### src/rtl/counter_host_ctrl.sv
// Bus-master sequencer for the up/down counter peripheral: programs PLR/ULR/LLR/CCR,
// optionally verifies them by read-back, starts the counter and reports a status code.
module counter_host_ctrl #(
  parameter int WR_PULSE    = 2,
  parameter int RD_PULSE    = 2,
  parameter bit VERIFY_EN   = 1'b1,
  parameter int START_PULSE = 1,
  parameter int TIMEOUT     = 65535
) (
  input  logic       clk_in,
  input  logic       reset_in,
  input  logic       go_in,
  input  logic       abort_in,
  input  logic [7:0] plr_cfg_in,
  input  logic [7:0] ulr_cfg_in,
  input  logic [7:0] llr_cfg_in,
  input  logic [7:0] ccr_cfg_in,
  input  logic [7:0] rdata_in,
  input  logic       ec_in,
  input  logic       err_in,
  output logic       ncs_out,
  output logic       nwr_out,
  output logic       nrd_out,
  output logic       a0_out,
  output logic       a1_out,
  output logic [7:0] dout_out,
  output logic       start_out,
  output logic       busy_out,
  output logic       done_out,
  output logic [2:0] status_out
);

  // state     | meaning
  // S_IDLE    | waiting for go_in, bus released
  // S_PRECHK  | range check plr against [llr, ulr]
  // S_W_SETUP | address/data presented for register idx
  // S_W_STROBE| nwr low for WR_PULSE cycles
  // S_W_HOLD  | nwr high, address/data held
  // S_R_SETUP | address presented for read-back of idx
  // S_R_STROBE| nrd low for RD_PULSE cycles, rdata sampled on the last
  // S_R_HOLD  | nrd high, address held
  // S_START   | start_out high for START_PULSE cycles
  // S_WAIT    | watching err/ec with timeout
  // S_RELEASE | chip select released, done pulse, status latched
  typedef enum logic [3:0] {
    S_IDLE, S_PRECHK, S_W_SETUP, S_W_STROBE, S_W_HOLD,
    S_R_SETUP, S_R_STROBE, S_R_HOLD, S_START, S_WAIT, S_RELEASE
  } state_t;

  localparam logic [15:0] WR_LD = 16'(WR_PULSE - 1);
  localparam logic [15:0] RD_LD = 16'(RD_PULSE - 1);
  localparam logic [15:0] ST_LD = 16'(START_PULSE - 1);
  localparam logic [15:0] TO_LD = 16'(TIMEOUT - 1);

  state_t          state, nxt;
  logic [1:0]      idx, idx_nxt;
  logic [15:0]     tmr, tmr_nxt;
  logic            mism, mism_nxt;
  logic [2:0]      stat_nxt;
  logic            capture;
  logic [3:0][7:0] shadow;   // [0]=PLR [1]=ULR [2]=LLR [3]=CCR
  logic            nxt_bus, nxt_wr;

  always_comb begin
    nxt      = state;
    idx_nxt  = idx;
    tmr_nxt  = (tmr != 16'd0) ? tmr - 16'd1 : 16'd0;
    mism_nxt = mism;
    stat_nxt = 3'd0;
    capture  = 1'b0;
    case (state)
      S_IDLE: begin
        if (go_in) begin
          capture  = 1'b1;
          mism_nxt = 1'b0;
          nxt      = S_PRECHK;
        end
      end
      S_PRECHK: begin
        if ((shadow[0] < shadow[2]) || (shadow[0] > shadow[1])) begin
          stat_nxt = 3'd1;
          nxt      = S_RELEASE;
        end else begin
          idx_nxt = 2'd0;
          nxt     = S_W_SETUP;
        end
      end
      S_W_SETUP: begin
        tmr_nxt = WR_LD;
        nxt     = S_W_STROBE;
      end
      S_W_STROBE: begin
        if (tmr == 16'd0) nxt = S_W_HOLD;
      end
      S_W_HOLD: begin
        if (idx == 2'd3) begin
          idx_nxt = 2'd0;
          if (VERIFY_EN) begin
            nxt = S_R_SETUP;
          end else begin
            tmr_nxt = ST_LD;
            nxt     = S_START;
          end
        end else begin
          idx_nxt = idx + 2'd1;
          nxt     = S_W_SETUP;
        end
      end
      S_R_SETUP: begin
        tmr_nxt = RD_LD;
        nxt     = S_R_STROBE;
      end
      S_R_STROBE: begin
        if (tmr == 16'd0) begin
          if (rdata_in != shadow[idx]) mism_nxt = 1'b1;
          nxt = S_R_HOLD;
        end
      end
      S_R_HOLD: begin
        if (idx == 2'd3) begin
          idx_nxt = 2'd0;
          if (mism) begin
            stat_nxt = 3'd2;
            nxt      = S_RELEASE;
          end else begin
            tmr_nxt = ST_LD;
            nxt     = S_START;
          end
        end else begin
          idx_nxt = idx + 2'd1;
          nxt     = S_R_SETUP;
        end
      end
      S_START: begin
        if (tmr == 16'd0) begin
          tmr_nxt = TO_LD;
          nxt     = S_WAIT;
        end
      end
      S_WAIT: begin
        if (err_in) begin
          stat_nxt = 3'd3;
          nxt      = S_RELEASE;
        end else if (ec_in) begin
          stat_nxt = 3'd0;
          nxt      = S_RELEASE;
        end else if (tmr == 16'd0) begin
          stat_nxt = 3'd4;
          nxt      = S_RELEASE;
        end
      end
      S_RELEASE: nxt = S_IDLE;
      default:   nxt = S_IDLE;
    endcase
    if (abort_in && (state != S_IDLE) && (state != S_RELEASE)) begin
      stat_nxt = 3'd5;
      nxt      = S_RELEASE;
    end
  end

  assign nxt_wr  = nxt inside {S_W_SETUP, S_W_STROBE, S_W_HOLD};
  assign nxt_bus = nxt_wr || (nxt inside {S_R_SETUP, S_R_STROBE, S_R_HOLD});

  // Outputs are registered from the next state so they line up with the state register.
  always_ff @(posedge clk_in or posedge reset_in) begin
    if (reset_in) begin
      state      <= S_IDLE;
      idx        <= 2'd0;
      tmr        <= 16'd0;
      mism       <= 1'b0;
      shadow     <= '0;
      ncs_out    <= 1'b1;
      nwr_out    <= 1'b1;
      nrd_out    <= 1'b1;
      a0_out     <= 1'b0;
      a1_out     <= 1'b0;
      dout_out   <= 8'd0;
      start_out  <= 1'b0;
      busy_out   <= 1'b0;
      done_out   <= 1'b0;
      status_out <= 3'd0;
    end else begin
      state <= nxt;
      idx   <= idx_nxt;
      tmr   <= tmr_nxt;
      mism  <= mism_nxt;
      if (capture) shadow <= {ccr_cfg_in, llr_cfg_in, ulr_cfg_in, plr_cfg_in};
      ncs_out   <= (nxt == S_IDLE) || (nxt == S_RELEASE);
      nwr_out   <= (nxt != S_W_STROBE);
      nrd_out   <= (nxt != S_R_STROBE);
      a0_out    <= nxt_bus ? idx_nxt[1] : 1'b0;
      a1_out    <= nxt_bus ? idx_nxt[0] : 1'b0;
      dout_out  <= nxt_wr ? shadow[idx_nxt] : 8'd0;
      start_out <= (nxt == S_START);
      busy_out  <= (nxt != S_IDLE) && (nxt != S_RELEASE);
      done_out  <= (nxt == S_RELEASE);
      if (nxt == S_RELEASE) status_out <= stat_nxt;
    end
  end

endmodule

### config.mk
export PLATFORM = asap7
export DESIGN_NAME = counter_host_ctrl
export DESIGN_NICKNAME = d
export VERILOG_FILES = /design/src/rtl/counter_host_ctrl.sv
export SDC_FILE = /design/constraint.sdc
export NUM_CORES = 1
export LEC_CHECK = 0
export BUFFER_PORTS_ARGS = -buffer_cell BUFx4_ASAP7_75t_R
export CORE_MARGIN = 1
export CORE_UTILIZATION = 59
export CORNER = WC
export DETAILED_ROUTE_END_ITERATION = 16
export PLACE_DENSITY = 0.85
export SLEW_MARGIN = 10
export SYNTH_ARGS = -nofsm -noshare
export SYNTH_HDL_FRONTEND = slang
export SYNTH_SLANG_ARGS = --single-unit
### constraint.sdc
# times in ps, capacitances in fF
create_clock -name clk_in -period 760 [get_ports clk_in]
set_input_delay 76 -clock clk_in [delete_from_list [all_inputs] [get_ports clk_in]]
set_output_delay 76 -clock clk_in [all_outputs]
set_load 0.5 [all_outputs]
# After elaboration in Yosys (flattened, before gate mapping)
# Index checks and enable logic that the tools add are counted.
[word_totals] latchBits=0 wordCells=110 out_inout_bits=19 mem_bits_ro=0 ff_bits=74 mem_count=0 mem_bits_rw=0
[op_classes] multipliers=0 div=0 bitwise=0 muxes=42 order_cmp=4 n_addsub=2 eq_ne=26 shifts=0 n_reduce_logical=18
[op_table] op="$mux W16" n=4
[op_table] op="$pmux W16 S3" n=1
[op_table] op="$mux W4" n=10
[op_table] op="$pmux W4 S10" n=1
[op_table] op="$bmux W8 S2" n=2
[op_table] op="$eq A4 B3 Y1 const B" n=8
[op_table] op="$mux W8" n=3
[op_table] op="$eq A4 B2 Y1 const B" n=4
[op_table] op="$eq A4 B4 Y1 const B" n=4
[op_table] op="$logic_not A16 Y1" n=1
[op_table] op="$reduce_bool A16 Y1" n=1
[op_table] op="$sub A16 B1 Y16 const B" n=1
[op_table] op="$mux W3" n=5
[op_table] op="$mux W2" n=5
[op_table] op="$pmux W3 S3" n=1
[op_table] op="$gt A8 B8 Y1" n=1
[op_table] op="$logic_not A4 Y1" n=2
[op_table] op="$lt A8 B8 Y1" n=1
[op_table] op="$mux W1" n=8
[op_table] op="$ne A4 B4 Y1 const B" n=2
[op_table] op="$ne A8 B8 Y1" n=1
[op_table] op="$reduce_bool A4 Y1" n=2
[op_table] op="$lt A2 B3 Y1 const B" n=2
[op_table] op="$ne A2 B2 Y1 const B" n=3
[op_table] op="other kinds (13)" n=19

# Longest topological paths before layout
# Gate-level depths: netlist (run 1).
[logic_depth] depth_word=10 mapped_depth=11 ltp_nobuf=9

# Worst setup path after synthesis (run 1)
# No wires, ideal clock.
[synth_timing] kind="register -> register" from="reg shadow[7] in the netlist's numbering" to="reg dout_out[5]" t_required_ps=725.7 setup_ps=34.3 period_less_slack_ps=595.4 arrival_time_ps=561.1 path_stages_with_launch=11 path_buffers=2 setup_slack_ps=164.6 cell_sequence="DFFASRHQNx1 > XNOR2x1 > OA211x2 > OA211x2 > AO221x1 > AO221x1 > BUFx6f > BUFx2 > NAND2x1 > OA211x2 > OA21x2"
[synth_between] elab_chain_cells=8 word_cells_on_any_way=15 classes_between="2 x order compare; 3 x eq/ne; 8 x mux; 2 x reduce/logical"
[synth_lines] item="start: declaration" line_no="61" source="logic [3:0][7:0] shadow;"
[synth_lines] item="start signal: assignment" line_no="187" source="if (capture) shadow <= {ccr_cfg_in, llr_cfg_in, ulr_cfg_in, plr_cfg_in};"
[synth_lines] item="$lt A8 B8 Y1 / $gt A8 B8 Y1 (equally long branches)" line_no="80" source="if ((shadow[0] < shadow[2]) || (shadow[0] > shadow[1])) begin"
[synth_lines] item="$logic_or A1 B1 Y1 *" line_no="80"
[synth_lines] item="$mux W4" line_no="80"
[synth_lines] item="$pmux W4 S10" line_no="71" source="case (state)"
[synth_lines] item="$mux W4" line_no="155" source="if (abort_in && (state != S_IDLE) && (state != S_RELEASE)) begin"
[synth_lines] item="$eq A4 B2 Y1 / $eq A4 B3 Y1 (equally long branches)" line_no="161" source="assign nxt_wr = nxt inside {S_W_SETUP, S_W_STROBE, S_W_HOLD};"
[synth_lines] item="$reduce_bool A3 Y1" line_no="161"
[synth_lines] item="$mux W8 *" line_no="193" source="dout_out <= nxt_wr ? shadow[idx_nxt] : 8'd0;"
[synth_lines] item="end signal: assignment" line_no="193"
[synth_lines] item="end: declaration" line_no="26" source="output logic [7:0] dout_out,"
# Every way passes the cells marked *; elsewhere a longest branch is shown, timed or not. The select of a mux whose other input is x is not followed.
# A chain may end at the register's enable or synchronous reset.

# Worst setup path after layout (run 1)
[layout_timing] from="reg shadow[15] in the netlist's numbering" to="reg dout_out[0]"
[layout_between] elab_chain_cells=8 word_cells_on_any_way=14 classes_between="1 x order compare; 3 x eq/ne; 8 x mux; 2 x reduce/logical"
[layout_lines] item="$gt A8 B8 Y1 *" line_no="80"
[layout_lines] item="$logic_or A1 B1 Y1 *" line_no="80"
[layout_lines] item="$mux W4" line_no="80"
[layout_lines] item="$pmux W4 S10" line_no="71"
[layout_lines] item="$mux W4" line_no="155"
[layout_lines] item="$eq A4 B2 Y1 / $eq A4 B3 Y1 (equally long branches)" line_no="161"
[layout_lines] item="$reduce_bool A3 Y1" line_no="161"
[layout_lines] item="$mux W8 *" line_no="193"
# Marks and branches as above.

==> results.toml, run 1 <==
[outcome]
status = "finished, final reports clean"

[timing]
finalSetupViolCount = 0
period_share_pct = 84.2
final_max_slew_viol_count = 0
max_slew.worst_pin.slew_ps = 210
slew_headroom_pct = 34.5
fmax_mhz = 1560
min_period_ps = 640
setup_ws_ps = 120
fin_setup_tns_ps = 0
fin_worst_skew_ps = 6.47
worst_hold_slack_ps = 15.6
rsz0062_at_grt = "no"
hold_violations = 0

[clock_network]
cts_buffers = 9
clkLatencyLatePin_ps = 92
ctsResizeCount = 0
cts_sinks = 74
clkTransAtPathRegs_ps = 35
cts-htree-levels = 3
cts_setup_buffers = 0
clock_path_buffers = 2
ctsHoldBuffers = 0
cts_root_buf = "BUFx4"
cts_tree = "done"

[worst_setup_path]
path_max_fanout = 12
crit_arrival_ps = 703
crit_start = "shadow[15]"
crit_cells = 9
crit_chain = "XNOR2x1 > OA211x2 > OA211x2 > AO221x1 > AO221x1 > BUFx2 > NAND2x1 > OA211x2 > OA21x2"
r2r_cells = 9
cpMostUsedCell = "OA211x2"
path_buf_inv = 1
max_stage_delay_ps = 133
startpoint_type = "flop"
path_class = "flop to flop"
worstReg2RegStart = "shadow[15]"
worstPathRequired_ps = 823
ff2ff_setup_slack_ps = 120
crit_path_end_kind = "flop"
path_delay_family = "compound AO/OA/AOI/OAI gates"
cp_slowest_cell = "DFFASRHQNx1"
r2r_end = "dout_out[0]"
endpoint = "dout_out[0]"

[floorplan]
chipHeight_um = 12.7
core_area_um2 = 113
ioPinCount = 65
die_w_um = 12.7
start_util_pct = 60.5
dieArea_um2 = 163
core.rowCount = 39

[global_routing]
track_usage_pct = 9.90
grt_pass1_wl_um = 2110
grt_max_degree = 66
grt-busiest-layer = "M2"
m2_usage_pct = 21.6
grt.m3_usage_pct = 21.1
global_route.usage.m4_pct = 2.79
overflow = 0
grt_pass1_vias = 4388

[yosys]
synth_ff_type = "DFFASRHQNx1"
synthCells = 499
synth.distinct_cells = 37
synth-async-reset-ratio_pct = 100
synth-seq-cells = 74
ys_seq_area_share_pct = 41.2
netlist_area_um2 = 68.2
synth.avg_cell_area_um2 = 0.137
synth_most_common_cell = "DFFASRHQNx1"
netlist.area_leader.share_pct = 41.2
yosys_warnings = 1
synthTopCellsByCount = "DFFASRHQNx1, NAND2x1, OA21x2, INVx1, OA211x2"
synth_largest_area_cell = "DFFASRHQNx1"
synth_area_leaders = "DFFASRHQNx1, NAND2x1, OA21x2"

[route]
wl_per_cell_um = 1.83
drc = 0
wl_um = 1300
antenna_left = 0
drt-pass1-iter-count = 4
vias = 4983
vias_per_cell = 7.03
drt_iter0_drc = 90

[hold_path]
hp-class = "input port to async pin"

[power_and_ir_drop]
p_leak_nw = 805
total_power_mw = 0.513
power.density_nw_per_um2 = 6400
peakVddDrop_mv = 4.07

[finish]
multi_input_area_um2 = 35.3
nFillCells = 585
final_core_util_pct = 71.1
layout-drive-gt1-share_pct = 35.3
fin_area_um2 = 80.1
final_cells = 709
register_area_um2 = 28.1
syn_to_final_growth_pct = 17.5
n_antenna_cell = 0
nNetsFinal = 672

[place]
place_ws_ps = 132
io_buffers = 64
dp_hpwl_um = 1000
place_inst = 693
place.gp.congestion = 0.563
placed_area_um2 = 78.4

[run]
cap_violations = 0
-- kinds of logic after synthesis --
group                      share of synthesized area, %
AOI/OAI and AO/OA                                  23.9
xor gates and xnor gates                           5.45
adders and majority gates                         0.385
buffers and inverters                              7.06
DFF                                                41.2
other                                            0.0642
and+or+nand+nor                                    22.0
-- power by group --
group	internal [mW]	switching [mW]	total, mW	leakage (nW)
Sequential	0.137	0.0458	0.182	178
Clock	0.0264	0.0315	0.0579	27.0
Combinational	0.154	0.118	0.272	599
-- final cells by class --
type / count / area share (%)
flip-flops and latches: 74 / 35.0
tie cells: 74 / 4.04
well taps: 78 / 2.84
inverters: 57 / 3.17
multi-input cells: 340 / 44.0
clock inverters: 4 / 0.382
repair buffers: 70 / 8.85
clock buffers: 12 / 1.67
-- worst min-delay path by stage --
stage,slack [ps],to
6_report,16,tmr[13]
5_1_grt,11,tmr[14]
4_1_cts,15,tmr[15]
3_5_place_dp,83,status_out[0]
3_3_place_gp,82,status_out[0]
2_1_floorplan,79,status_out[2]
-- registers in the layout, indices dropped and copies added (netlist names) --
register / count
shadow: 32
tmr: 16
dout_out: 8
state: 4
status_out: 3
idx: 2
a0_out: 1
a1_out: 1
busy_out: 1
done_out: 1
mism: 1
ncs_out: 1
nrd_out: 1
nwr_out: 1
start_out: 1
-- layout by cell type (no fill, tap or decap), types with 2 or more instances in the layout --
cell type / Yosys / routed
OR4x1: 3 / 3
AO21x1: 28 / 28
XOR2x2: 2 / 2
AO221x1: 4 / 4
NOR2x1: 21 / 21
AOI22x1: 2 / 2
AO22x1: 7 / 7
OA211x2: 30 / 30
BUFx4: 0 / 73
AND2x2: 13 / 13
XNOR2x2: 19 / 19
AOI21x1: 8 / 8
AO32x1: 2 / 2
BUFx2: 24 / 5
INVx1: 56 / 55
OA21x2: 57 / 57
NAND2x1: 73 / 73
TIEHIx1: 1 / 74
DFFASRHQNx1: 74 / 74
OAI21x1: 7 / 7
OR2x2: 9 / 9
MAJx2: 2 / 2
AND3x1: 27 / 27
XNOR2x1: 2 / 2
AND5x1: 4 / 4
INVx3: 0 / 4
OR3x1: 5 / 5
AND4x1: 7 / 7
BUFx8: 0 / 2
-- worst reg2reg max path, stage delays in order (launching register included) --
cell,delay [ps]
DFFASRHQNx1,133
XNOR2x1,47
OA211x2,58
OA211x2,58
AO221x1,55
AO221x1,76
BUFx2,76
NAND2x1,36
OA211x2,44
OA21x2,31
-- layer usage --
| layer | vias to the layer above | routed length (um) |
|---|---|---|
| M7 | - | 0 |
| M6 | 0 | 0 |
| M5 | 0 | 42 |
| M4 | 50 | 123 |
| M3 | 335 | 698 |
| M2 | 2726 | 434 |
| M1 | 1872 | - |
(Power assumes the default switching activity.)
==> run 2: changes to the inputs <==
--- a/config.mk
+++ b/config.mk
@@ -5,12 +5,13 @@
 export SDC_FILE = /design/constraint.sdc
 export NUM_CORES = 1
 export LEC_CHECK = 0
+export ABC_AREA = 1
 export BUFFER_PORTS_ARGS = -buffer_cell BUFx4_ASAP7_75t_R
 export CORE_MARGIN = 1
-export CORE_UTILIZATION = 59
+export CORE_UTILIZATION = 54
 export CORNER = WC
 export DETAILED_ROUTE_END_ITERATION = 16
-export PLACE_DENSITY = 0.85
+export PLACE_DENSITY = 0.82
 export SLEW_MARGIN = 10
 export SYNTH_ARGS = -nofsm -noshare
 export SYNTH_HDL_FRONTEND = slang
==> constraint.sdc (replaced) <==
# times in ps, capacitances in fF
create_clock -name clk_in -period 530 [get_ports clk_in]
set_input_delay 53 -clock clk_in [delete_from_list [all_inputs] [get_ports clk_in]]
set_output_delay 53 -clock clk_in [all_outputs]
set_load 0.5 [all_outputs]
==> run 2 against run 1 <==
First-iteration DRC count up 39%. Sequential share of layout area down 4.4 points. Non-clock buffer count up 57. Worst setup slack worse by 120 ps. Critical path depth up 2. Global-route usage up 0.37 points. Clock power up 52%. Sequential power up 36%. Routed wire length up 19%. Die area up 16%. Largest power group unchanged. Highest routed layer unchanged.
==> results.toml, run 2 <==
[route]
vias = 5434
drt_iter0_drc = 125
drt-pass1-iter-count = 4
antenna_left = 0
vias_per_cell = 6.49
wl_per_cell_um = 1.85
drc = 0
wl_um = 1550

[floorplan]
ioPinCount = 65
core_area_um2 = 135
die_w_um = 13.7
core.rowCount = 43
start_util_pct = 55.0
dieArea_um2 = 189
chipHeight_um = 13.7

[finish]
nNetsFinal = 792
layout_common_cells = "INVx1, DFFASRHQNx1, TIEHIx1"
top_register = "shadow"
layout-drive-gt1-share_pct = 32.5
final_common_cell = "INVx1"
final_core_util_pct = 67.6
reg.largest.list = "shadow x32, tmr x16, dout_out x8"
n_antenna_cell = 0
largest_register_ffs = 32
syn_to_final_growth_pct = 23.1

[worst_setup_path]
cp_slowest_cell = "DFFASRHQNx1"
max_stage_delay_ps = 107
path_delay_family = "buffers and inverters"
path_max_fanout = 10
worstPathRequired_ps = 593
startpoint_type = "flop"
crit_path_end_kind = "flop"
crit_chain = "BUFx2 > NAND2x2 > AO21x1 > AND2x2 > NOR2x1 > INVx1 > OAI21x1 > BUFx3 > NOR2x1 > OAI21x1 > AOI21x1"
crit_arrival_ps = 588
path_buf_inv = 3
path_class = "flop to flop"

[yosys]
synth.distinct_cells = 37
synth_ff_type = "DFFASRHQNx1"
ys_seq_area_share_pct = 37.7
synthTopCellsByCount = "INVx1, DFFASRHQNx1, NOR2x1, AO21x1, AOI21x1"
synth-async-reset-ratio_pct = 100
netlist_area_um2 = 74.4
synth-seq-cells = 74
synth_largest_area_cell = "DFFASRHQNx1"
synth.avg_cell_area_um2 = 0.134
netlist.area_leader.share_pct = 37.7
yosys_warnings = 1
synth_area_leaders = "DFFASRHQNx1, AOI21x1, NOR2x1"
synthCells = 554
synth_most_common_cell = "INVx1"

[timing]
max_slew.worst_pin.slew_ps = 156
slew_headroom_pct = 51.1
fmax_mhz = 1900
setup_ws_ps = 4.82
period_share_pct = 99.1
hold_violations = 0
min_period_ps = 525
final_max_slew_viol_count = 0
fin_worst_skew_ps = 7.69
finalSetupViolCount = 0

[run]
cap_violations = 0

[clock_network]
clock_path_buffers = 2
cts_tree = "done"
cts-htree-levels = 3
clkLatencyLatePin_ps = 94
cts_sinks = 74
cts_buffers = 9
cts_root_buf = "BUFx4"
clkTransAtPathRegs_ps = 37

[place]
dp_hpwl_um = 1190
place_ws_ps = -10.3
place.gp.congestion = 0.587
io_buffers = 64

[power_and_ir_drop]
p_sw_share_pct = 44.8
combPwrFrac_pct = 61.2
p_leak_nw = 938
peakVddDrop_mv = 3.30
power.density_nw_per_um2 = 9450
p_switching_mw = 0.388
cell_internal_pwr_mw = 0.477
pwr-share-seq_pct = 28.6
p_clk_share_pct = 10.2

[global_routing]
grt_max_degree = 43
grt_pass1_vias = 5257
grt_pass1_wl_um = 2480
track_usage_pct = 10.3
overflow = 0

[outcome]
status = "finished, final reports clean"

[hold_path]
hp-class = "input port to flop"
## run 2: changes by cell type after synthesis, sizes merged, moves of 7 or more
| cell | delta |
|---|---|
| BUF | -8 |
| AO22 | -7 |
| OR2 | -8 |
| XNOR2 | -10 |
| AOI21 | +37 |
| NOR2 | +48 |
| OA21 | -34 |
| OA211 | -28 |
| AO21 | +19 |
| OAI21 | +30 |
| INV | +39 |
| NAND2 | -22 |
## run 2: worst paths after layout
| check | startpoint | endpoint | slack (ps) | cells past startpoint |
|---|---|---|---|---|
| worst min register to register | status_out[0] | status_out[0] | 82 | 1 |
| worst max-delay path | state[1] | dout_out[0] | 5 | 11 |
| worst max register to register | state[1] | dout_out[0] | 5 | 11 |
| min in group asynchronous | reset_in | shadow[16] | 28 | 3 |
| worst min-delay path | plr_cfg_in[3] | shadow[3] | 14 | 3 |
| max in group asynchronous | reset_in | a1_out | 355 | 4 |
## run 2: cells by family after synthesis
family / Yosys count / share of synthesized area, %
adder cells (fa/ha/maj): 2 / 0.353
XOR/XNOR: 16 / 3.51
other: 1 / 0.0588
AO/OA/AOI/OAI: 163 / 23.8
buffers and inverters: 115 / 8.83
AND/OR/NAND/NOR: 183 / 25.8
flip-flops: 74 / 37.7
## run 2: tightest hold or removal path: stages
cell    delay [ps]
BUFx4           33
AND3x1          24
AO21x1          26
## run 2: repair_timing
action	in CTS	in global routing
hold buffers	10	1
endpoints found under the setup margin	8	13
setup buffers	1	12
gates resized for setup	0	1
hold endpoints to repair	10	1
pin swaps	1	4
## run 2: area by class of cell
class / count / area [um^2]
clock buffers: 15 / 1.69
clock inverters: 1 / 0.0729
well taps: 86 / 2.51
tie cells: 74 / 3.24
repair buffers: 127 / 11.5
multi-input cells: 364 / 39.8
flip-flops and latches: 74 / 28.1
inverters: 96 / 4.71
fillers: 681 / 43.8
## run 2: routing by layer
metal,vias up,routed length (um),global-route usage [%]
M1,2082,-,-
M2,2982,517,20.9
M3,304,822,22.0
M4,66,133,2.50
M5,0,77,4.65
M6,0,0,0
M7,-,0,0
## run 2: through the flow
stage               setup TNS [ps]  power, mW  instance area, um^2  hold slack, ps  instances
global route                 -35.8      0.900                 91.6            8.09        837
global placement                 0      0.750                 87.9            82.3        797
finish                           0      0.865                 91.6            14.4        837
CTS                              0      0.851                 90.5            2.94        824
detailed placement           -66.9      0.759                 87.9            83.4        797
floorplan                   -0.644      0.669                 77.7            62.2        627
## run 2: power groups by stage
stage                     registers, mW  clock network, mW  logic, mW
after floorplan                   0.247                  0      0.422
after global placement            0.251                  0      0.499
after detailed placement          0.252                  0      0.507
after CTS                         0.249             0.0890      0.513
after global routing              0.251             0.0936      0.555
final                             0.248             0.0880      0.530
